[config.mk]
export PLATFORM = asap7
export DESIGN_NAME = mux_sel_arbiter
export DESIGN_NICKNAME = d
export VERILOG_FILES = /design/src/rtl/mux_sel_arbiter.sv
export SDC_FILE = /design/constraint.sdc
export NUM_CORES = 1
export LEC_CHECK = 0
export BUFFER_PORTS_ARGS = -buffer_cell BUFx3_ASAP7_75t_R
export CORE_MARGIN = 3
export CORE_UTILIZATION = 58
export CORNER = BC
export DETAILED_ROUTE_END_ITERATION = 6
export PLACE_DENSITY = 0.82
export SLEW_MARGIN = 5
export SYNTH_ARGS = -nofsm -noshare
export SYNTH_HDL_FRONTEND = slang
export SYNTH_SLANG_ARGS = --single-unit
[constraint.sdc]
# times in ps, capacitances in fF
create_clock -name clk -period 230 [get_ports clk]
set_input_delay 23 -clock clk [delete_from_list [all_inputs] [get_ports clk]]
set_output_delay 23 -clock clk [all_outputs]
set_load 5 [all_outputs]
[src/rtl/mux_sel_arbiter.sv]
// Round-robin arbiter for two single-bit requesters feeding a one-entry
// output stage (din_0/din_1/sel) of a downstream 2:1 mux, with a burst limit.
module mux_sel_arbiter #(
  parameter int HOLD_CYCLES = 4,
  parameter int CNT_W       = 4
) (
  input  logic clk,
  input  logic rst_n,
  input  logic req_0,
  input  logic data_0,
  input  logic req_1,
  input  logic data_1,
  output logic grant_0,
  output logic grant_1,
  input  logic out_ready,
  output logic out_valid,
  output logic sel,
  output logic din_0,
  output logic din_1
);

  typedef enum logic [1:0] {
    IDLE = 2'd0,
    GNT0 = 2'd1,
    GNT1 = 2'd2
  } state_t;

  localparam logic [CNT_W-1:0] CNT_LAST = CNT_W'(HOLD_CYCLES - 1);

  state_t           state_reg, state_next;
  logic             last_reg, last_next;
  logic [CNT_W-1:0] cnt_reg, cnt_next;
  logic             out_valid_reg;
  logic             sel_reg;
  logic             din_0_reg, din_1_reg;

  logic slot_free;
  logic acc_0, acc_1;
  logic at_limit;

  // Grants depend only on registered state, so reset clears them at once.
  assign slot_free = !out_valid_reg | out_ready;
  assign grant_0   = (state_reg == GNT0) & slot_free;
  assign grant_1   = (state_reg == GNT1) & slot_free;
  assign acc_0     = grant_0 & req_0;
  assign acc_1     = grant_1 & req_1;
  assign at_limit  = (cnt_reg == CNT_LAST);

  always_comb begin
    state_next = state_reg;
    last_next  = last_reg;
    cnt_next   = cnt_reg;
    case (state_reg)
      IDLE: begin
        if (req_0 && req_1) begin
          state_next = last_reg ? GNT0 : GNT1;
          cnt_next   = '0;
        end else if (req_0) begin
          state_next = GNT0;
          cnt_next   = '0;
        end else if (req_1) begin
          state_next = GNT1;
          cnt_next   = '0;
        end
      end
      GNT0: begin
        if (!req_0 || (acc_0 && at_limit)) begin
          last_next = 1'b0;
          cnt_next  = '0;
          if (req_1)      state_next = GNT1;
          else if (req_0) state_next = GNT0;
          else            state_next = IDLE;
        end else if (acc_0) begin
          cnt_next = cnt_reg + CNT_W'(1);
        end
      end
      GNT1: begin
        if (!req_1 || (acc_1 && at_limit)) begin
          last_next = 1'b1;
          cnt_next  = '0;
          if (req_0)      state_next = GNT0;
          else if (req_1) state_next = GNT1;
          else            state_next = IDLE;
        end else if (acc_1) begin
          cnt_next = cnt_reg + CNT_W'(1);
        end
      end
      default: begin
        state_next = IDLE;
        cnt_next   = '0;
      end
    endcase
  end

  always_ff @(posedge clk or negedge rst_n) begin
    if (!rst_n) begin
      state_reg <= IDLE;
      last_reg  <= 1'b1;
      cnt_reg   <= '0;
    end else begin
      state_reg <= state_next;
      last_reg  <= last_next;
      cnt_reg   <= cnt_next;
    end
  end

  // A new accept reloads the stage even when it is being consumed this cycle.
  always_ff @(posedge clk or negedge rst_n) begin
    if (!rst_n) begin
      out_valid_reg <= 1'b0;
      sel_reg       <= 1'b0;
      din_0_reg     <= 1'b0;
      din_1_reg     <= 1'b0;
    end else begin
      if (acc_0 || acc_1) begin
        out_valid_reg <= 1'b1;
        sel_reg       <= acc_1;
      end else if (out_ready) begin
        out_valid_reg <= 1'b0;
      end
      if (acc_0) din_0_reg <= data_0;
      if (acc_1) din_1_reg <= data_1;
    end
  end

  assign out_valid = out_valid_reg;
  assign sel       = sel_reg;
  assign din_0     = din_0_reg;
  assign din_1     = din_1_reg;

endmodule

==> results of run 1 <==
## layer usage
layer / global-route usage / up-vias / part of all wire
M4: 0.01506 / 9 / 0.13
M5: 0.01185 / 0 / 0.052
M2: 0.05399 / 456 / 0.36
M6: 0 / 0 / 0
M1: - / 325 / -
M3: 0.04903 / 72 / 0.45
M7: 0 / - / 0
## power groups by stage
stage | Sequential [W] | Clock (W) | Combinational (W)
after floorplan | 0.000139 | 0 | 0.000197
after global placement | 0.000153 | 0 | 0.000219
after detailed placement | 0.000154 | 0 | 0.000220
after global routing | 0.000155 | 0.0000496 | 0.000229
final | 0.000152 | 0.0000472 | 0.000221
after CTS | 0.000152 | 0.0000467 | 0.000222
## cells by family (layout without fill, tap and decap cells)
family / after synthesis / after routing / share of synthesized area
buffers and inverters: 13 / 29 / 0.08399
AOI/OAI and AO/OA: 29 / 29 / 0.2874
and+or+nand+nor: 28 / 28 / 0.2493
other: 1 / 11 / 0.003937
DFF: 11 / 11 / 0.3753
## layout make-up
type,instances,area (sq um),share of cell area
Clock buffer,4,0.2916,0.02139
Inverter,10,0.5540,0.04064
Multi-Input combinational cell,57,5.963,0.4374
Sequential cell,11,4.170,0.3059
Tap cell,30,0.8748,0.06417
Tie cell,11,0.4811,0.03529
Timing Repair Buffer,15,1.298,0.09519
## path summary, 6_finish.rpt
kind	start	end	slack [ps]	cells past startpoint
hold reg to reg	din_0$_DFFE_PN0P_	din_0$_DFFE_PN0P_	49	2
min in group clk	data_1	din_1$_DFFE_PN0P_	7	2
setup reg to reg	state_reg[1]$_DFFE_PN0P_	cnt_reg[2]$_DFFE_PN0P_	41	5
max in group asynchronous	rst_n	last_reg$_DFFE_PN1P_	208	2
setup / recovery	state_reg[1]$_DFFE_PN0P_	cnt_reg[2]$_DFFE_PN0P_	41	5
hold / removal	rst_n	sel$_DFFE_PN0P_	-0.2	2
## cells in the final DEF, fill, tap and decap left out, types with 2 or more instances in the layout
cell         instances
AO221x1              3
AND4x1               2
AND2x4               2
AND3x1               4
AO21x1               3
DFFASRHQNx1         11
TIEHIx1             11
OR2x2                2
OR3x1                3
INVx1                8
NAND2x1              7
OAI21x1              5
AO21x2               2
OA21x2              13
BUFx2                5
BUFx3               14
## timing repair
| item | in CTS | in global routing |
|---|---|---|
| gates resized for setup | 0 | 0 |
| setup endpoints to repair | 0 | 0 |
| hold buffers | 1 | 0 |
| hold endpoints to repair | 11 | 0 |
## through the flow
stage	hold slack, ps	worst slack (ps)	total power, W	utilization
floorplan	-2.792	67.61	0.0003363	-
global placement	27.45	48.93	0.0003711	0.7583
detailed placement	27.47	46.23	0.0003741	0.7583
CTS	0.1167	41.84	0.0004206	0.7792
global route	0.2735	37.00	0.0004340	0.7792
finish	-0.2484	40.71	0.0004198	0.7792
==> results.yml, run 1 <==
outcome:
  status: "finished with violations"
  violations: "negative hold slack"
place:
  port_buffers: 12
  dp.cells: 133
  dp_hpwl_um: 188.3
  gp_congestion: 0.5286
  place_area_sq_um: 13.27
global_route:
  grt_pass1_vias: 781
  grt_use_total: 0.02655
  grt_pass1_wl_um: 373
  grt_max_degree: 12
  overflow: 0
critical_path:
  worst-path-buf-inv: 0
  worstPathCellList: "AND2x4, AND3x2, AO21x2, OAI21x1, OA21x2"
  worstSetupPathType: "register to register"
  cp_slowest_cell: "DFFASRHQNx1"
  startpoint_type: "register"
  crit_arrival_ps: 206
  cp_max_fo: 7
  worst_ep_required_time_ps: 246
  path_delay_family: "flip-flops"
  critPathMaxStageDelay_ps: 72
  worstSetupEndpointType: "register"
power_and_ir_drop:
  sw_frac_of_total: 0.4153
  clkPwrFrac: 0.112
  comb_power_share: 0.525
  seqPwrFrac: 0.362
  power.density_nw_per_um2: 30800
  ir_drop_mv: 9.007
  p_int_w: 0.0002455
  power_leakage_nw: 7.206
  power.switching_w: 0.0001743
routing:
  wl_m4_um: 30
  wl_m2_um: 83
  dr.pass1.iters: 4
  route.m3.wl_um: 105
  drt_iter0_markers: 13
  routed-via-count: 862
  detail-route-antenna-nets: 0
  wire_per_inst_um: 1.674
  wirelength_um: 231
  drc: 0
  viasPerCell: 6.246
floorplan:
  initial_core_util: 0.6350
  io_pins: 13
  num_rows: 15
  die_h_um: 10.38
  die-area_sq_um: 107.7
  coreArea_sq_um: 17.50
  die_x_um: 10.38
finish:
  diodes: 0
  largest_register_ffs: 4
  stdcell_count: 138
  area_growth_pct: 22.70
  nets: 116
  postLayoutCellArea_sq_um: 13.63
  fill_cells: 95
  drive_above_1_share: 0.4352
sta:
  worst_pin_slew_ps: 75.26
  max-slew-margin-rel: 0.7648
  fin_skew_ps: 2.144
  min_period_over_period: 0.8230
  finalCriticalPeriod_ps: 189.3
  rsz0062_at_grt: "no"
  finalSetupTns_ps: 0
  finalSetupViolCount: 0
  drv_slew: 0
  hold_viol_final: 5
  clock.fmax_mhz: 5283
  fin_hold_ws_ps: -0.2484
run:
  cap_violations: 0
clocking:
  cts.root.buffer_cell: "BUFx2"
  cts.path.max_buffers: 2
  postCtsSetupBuffers: 0
  cts_tree: "done"
  clk_latency_ps: 30
  cts.sinks: 11
  numCtsBuffers: 3
  cts.reportedPaths.clkPinSlew_ps: 16
  cts_max_level: 1
yosys:
  synth_largest_area_cell: "DFFASRHQNx1"
  synth-seq-cells: 11
  ys_warn_count: 1
  synth_cell_types: 29
  yosys-top-cells-area: "DFFASRHQNx1 (38%), OA21x2 (12%), NAND2x1 (5.5%), OAI21x1 (5.2%), AO221x1 (3.9%)"
  synth_ff_type: "DFFASRHQNx1"
  synthArstFlopShare: 1.000
  avgSynthCellArea_sq_um: 0.1355
  ys_top_cells_by_count: "OA21x2 (13), DFFASRHQNx1 (11), INVx1 (8), NAND2x1 (7), OAI21x1 (5)"
  synth.yosys.seq_area_share: 0.3753
  synthCells: 82
  yosysMostFrequentCell: "OA21x2"
  syn_area_sq_um: 11.11
  synth_top_area_share: 0.3753
min_path:
  hold_class: "input port to async pin"
No activity file was read; power rests on OpenSTA's default activity.
==> run 2, diff against run 1 <==
Settings changed: CORE_UTILIZATION 58 to 55, PLACE_DENSITY 0.82 to 0.79.
Clock period 230 ps to 190 ps, I/O delays scaled along.
==> run 2 against run 1 <==
Net effect: the flow now finishes without violations; final cell count increased by 1.4%; clock power increased by 20%; utilization decreased by 1.0 points; sequential share of layout area decreased by 0.36 points; wire length decreased by 3.5%; sequential cell count unchanged; non-clock buffer count increased by 2; total power increased by 22%; hold slack improved by 2.4 ps; clock skew decreased by 0.26 ps; final area increased by 1.2%; global-route usage about the same.
==> results.yml, run 2 (synthesized netlist as in run 1, its figures left out) <==
outcome:
  status: "finished clean"
routing:
  wirelength_um: 223
  wire_per_inst_um: 1.593
  dr.pass1.iters: 4
  viasPerCell: 5.964
  drc: 0
  drt_iter0_markers: 44
  routed-via-count: 835
  detail-route-antenna-nets: 0
sta:
  rsz0062_at_grt: "no"
  max-slew-margin-rel: 0.8713
  fin_skew_ps: 1.889
  finalSetupTns_ps: 0
  clock.fmax_mhz: 5794
  worst_pin_slew_ps: 41.17
  finalSetupViolCount: 0
  finalCriticalPeriod_ps: 172.6
  drv_slew: 0
  hold_viol_final: 0
  min_period_over_period: 0.9085
finish:
  layout_commonest_cell: "BUFx3"
  stdcell_count: 140
  largest_register_ffs: 4
  nets: 118
  final_cell_mix: "BUFx3 (15), OA21x2 (13), DFFASRHQNx1 (11), TIEHIx1 (11), INVx1 (8)"
  postLayoutCellArea_sq_um: 13.79
  diodes: 0
  final_core_util: 0.7691
  area_growth_pct: 24.15
  drive_above_1_share: 0.4455
min_path:
  hold_class: "input port to register"
global_route:
  overflow: 0
  grt_use_total: 0.02630
  grt_max_degree: 12
  grt_pass1_vias: 803
  grt_pass1_wl_um: 378
place:
  port_buffers: 12
  gp_congestion: 0.5022
  dp_hpwl_um: 174.4
  dp.cells: 134
  place_area_sq_um: 13.36
power_and_ir_drop:
  power_leakage_nw: 7.331
  power.total_w: 0.0005106
  power.density_nw_per_um2: 37020
  ir_drop_mv: 11.13
critical_path:
  worstSetupEndpointType: "register"
  worstPathCellList: "NOR2x2, OR4x1, AO21x2, OAI21x1, OA21x2"
  crit_arrival_ps: 189
  worst-path-buf-inv: 0
  worstSetupPathType: "register to register"
  cp_slowest_cell: "DFFASRHQNx1"
  cp_max_fo: 6
  path_delay_family: "compound AO/OA/AOI/OAI gates"
  startpoint_type: "register"
  worst_ep_required_time_ps: 206
  critPathMaxStageDelay_ps: 51
clocking:
  cts_max_level: 1
  cts.path.max_buffers: 2
  cts.sinks: 11
  postCtsSetupBuffers: 0
  cts.root.buffer_cell: "BUFx2"
  numCtsBuffers: 3
  post_cts_resize_count: 0
  clk_latency_ps: 30
  cts.reportedPaths.clkPinSlew_ps: 15
  cts_tree: "done"
floorplan:
  die_h_um: 10.49
  die-area_sq_um: 110.1
  io_pins: 13
  die_x_um: 10.49
  coreArea_sq_um: 17.93
  initial_core_util: 0.6195
  num_rows: 15
run:
  cap_violations: 0
-- run 2: stage by stage --
step	hold slack, ps	setup slack, ps
floorplan	-6.792	27.61
global placement	23.65	22.80
detailed placement	23.66	21.25
CTS	1.609	17.33
global route	0.5060	12.11
finish	2.117	17.39
-- run 2: worst paths after layout --
check	from	to	slack, ps	cells after the start
worst max-delay path	out_valid$_DFFE_PN0P_	cnt_reg[2]$_DFFE_PN0P_	17	5
worst min-delay path	data_1	din_1$_DFFE_PN0P_	2	2
worst max register to register	out_valid$_DFFE_PN0P_	cnt_reg[2]$_DFFE_PN0P_	17	5
min in group asynchronous	rst_n	din_0$_DFFE_PN0P_	12	3
worst min register to register	din_1$_DFFE_PN0P_	din_1$_DFFE_PN0P_	49	2
max in group asynchronous	rst_n	last_reg$_DFFE_PN1P_	154	3
-- run 2: power by group --
group / internal [W] / switching [W]
clock network: 0.0000279 / 0.0000287
logic: 0.000140 / 0.000141
registers: 0.000132 / 0.0000400
-- run 2: what timing repair did --
item / CTS / global route
hold buffers: 2 / 0
endpoints found under the hold margin: 11 / 0
setup endpoints to repair: 0 / 0
-- run 2: cell type report --
| type | instances | area, sq um |
|---|---|---|
| fill | 97 | 4.141 |
| clock buffer | 4 | 0.2916 |
| multi-input combinational | 57 | 5.963 |
| tie | 11 | 0.4811 |
| inverter | 10 | 0.5540 |
| timing repair buffer | 17 | 1.458 |
| sequential | 11 | 4.170 |
| tap | 30 | 0.8748 |
-- run 2: per-layer routing --
| layer | vias to the layer above | routed length, um | track usage |
|---|---|---|---|
| M1 | 329 | - | - |
| M6 | 0 | 0 | 0 |
| M5 | 0 | 8 | 0.01317 |
| M3 | 56 | 97 | 0.04343 |
| M7 | - | 0 | 0 |
| M4 | 11 | 24 | 0.01234 |
| M2 | 439 | 92 | 0.06040 |
==> run 3, diff against run 2 <==
Settings changed: CORE_ASPECT_RATIO from default to 1.1.
==> run 3 against run 2 <==
Net effect: combinational power barely moved; wire length did not move; register-to-register slack barely moved; utilization fell by 0.79 points; largest cell class unchanged; sequential cell count did not move; final cell count rose by 1.4%; hold slack got worse by 0.46 ps; via count did not move; die area barely moved; worst setup slack improved by 0.91 ps; total power rose by 0.13%.
==> results.yml, run 3 (synthesized netlist as in run 1, its figures left out) <==
critical_path:
  cp_max_fo: 9
  worstPathCellList: "BUFx3, AND2x4, AND3x2, AO21x2, OAI21x1, OA21x2"
  crit_arrival_ps: 189
  critPathMaxStageDelay_ps: 40
  worst_ep_required_time_ps: 207
  timing.rr.start: "state_reg[1]$_DFFE_PN0P_"
  worst-path-buf-inv: 1
  cp_slowest_cell: "DFFASRHQNx1"
  startpoint: "state_reg[1]$_DFFE_PN0P_"
  worstSetupEndpointType: "register"
  worstSetupPathType: "register to register"
  startpoint_type: "register"
  path_delay_family: "compound AO/OA/AOI/OAI gates"
global_route:
  grt_use_total: 0.02604
  grt_max_degree: 12
  overflow: 0
  grt_pass1_wl_um: 368
  grt_pass1_vias: 775
finish:
  stdcell_count: 142
  nets: 118
  layout_commonest_cell: "BUFx3"
  area_growth_pct: 24.67
  largest_register_ffs: 4
  diodes: 0
  drive_above_1_share: 0.4455
  final_cell_mix: "BUFx3 (15), OA21x2 (13), DFFASRHQNx1 (11), TIEHIx1 (11), INVx1 (8)"
routing:
  drc: 0
  drt_iter0_markers: 43
  detail-route-antenna-nets: 0
  wl_m2_um: 92
  routed-via-count: 835
  wl_m4_um: 21
  wirelength_um: 223
  viasPerCell: 5.880
  wire_per_inst_um: 1.570
  dr.pass1.iters: 4
  route.m3.wl_um: 97
sta:
  rsz0062_at_grt: "no"
  max-slew-margin-rel: 0.8738
  clock.fmax_mhz: 5824
  finalSetupViolCount: 0
  finalSetupTns_ps: 0
  drv_slew: 0
  min_period_over_period: 0.9037
  hold_viol_final: 0
  worst_pin_slew_ps: 40.39
  fin_hold_ws_ps: 1.655
  finalCriticalPeriod_ps: 171.7
  fin_skew_ps: 1.779
floorplan:
  coreArea_sq_um: 18.20
  die_x_um: 10.29
  num_rows: 16
  io_pins: 13
  die-area_sq_um: 110.2
  die_h_um: 10.71
  initial_core_util: 0.6106
power_and_ir_drop:
  comb_power_share: 0.549
  p_int_w: 0.0003006
  sw_frac_of_total: 0.4121
  power.switching_w: 0.0002107
  clkPwrFrac: 0.114
  seqPwrFrac: 0.337
  power.total_w: 0.0005113
  ir_drop_mv: 10.20
  power_leakage_nw: 7.331
  power.density_nw_per_um2: 36910
clocking:
  postCtsSetupBuffers: 0
  post_cts_resize_count: 0
  clk_latency_ps: 30
  cts_tree: "done"
  cts.root.buffer_cell: "BUFx2"
  cts_max_level: 1
  cts.sinks: 11
  cts.path.max_buffers: 2
  hold_buffers: 2
  cts.reportedPaths.clkPinSlew_ps: 16
  numCtsBuffers: 3
run:
  cap_violations: 0
place:
  port_buffers: 12
  dp.cells: 136
  gp_congestion: 0.5262
  dp_hpwl_um: 177.2
outcome:
  status: "finished clean"
min_path:
  min-delay-start: "data_1"
  hold_class: "input port to register"
-- run 3: cell counts in the layout (fill, tap and decap cells not counted) --
No cell type changed its count.
-- run 3: worst paths after layout --
kind | depth (start not counted) | to | slack [ps]
max | 6 | cnt_reg[2]$_DFFE_PN0P_ | 18
min | 2 | din_1$_DFFE_PN0P_ | 2
max reg2reg | 6 | cnt_reg[2]$_DFFE_PN0P_ | 18
min reg2reg | 2 | din_0$_DFFE_PN0P_ | 49
max in group asynchronous | 3 | last_reg$_DFFE_PN1P_ | 153
min in group asynchronous | 3 | din_1$_DFFE_PN0P_ | 11
-- run 3: cell type report --
cell class                 instances  area (sq um)
tie                               11        0.4811
tap                               32        0.9331
fill                             110         4.345
clock buffer                       4        0.2916
sequential                        11         4.170
inverter                          10        0.5540
timing repair buffer              17         1.458
multi-input combinational         57         5.963
-- run 3: metal layers --
layer | share of wire | up-vias | GRT usage
M1 | - | 329 | -
M2 | 0.41 | 442 | 0.06063
M3 | 0.43 | 54 | 0.04170
M4 | 0.094 | 10 | 0.01033
M5 | 0.054 | 0 | 0.01529
M6 | 0 | 0 | 0
M7 | 0 | - | 0
-- run 3: power groups by stage --
stage               Sequential, W  Clock (W)  Combinational [W]
finish                   0.000172  0.0000582           0.000281
global route             0.000176  0.0000623           0.000294
CTS                      0.000172  0.0000589           0.000283
detailed placement       0.000175          0           0.000281
global placement         0.000174          0           0.000280
floorplan                0.000169          0           0.000239
-- run 3: stage by stage --
stage          worst slack [ps]  utilization  area [sq um]
4_1_cts                   19.28       0.7612         13.85
6_report                  18.31       0.7612         13.85
5_1_grt                   12.37       0.7612         13.85
3_3_place_gp              22.70       0.7372         13.41
3_5_place_dp              21.22       0.7372         13.41
2_1_floorplan             27.61            -         11.55
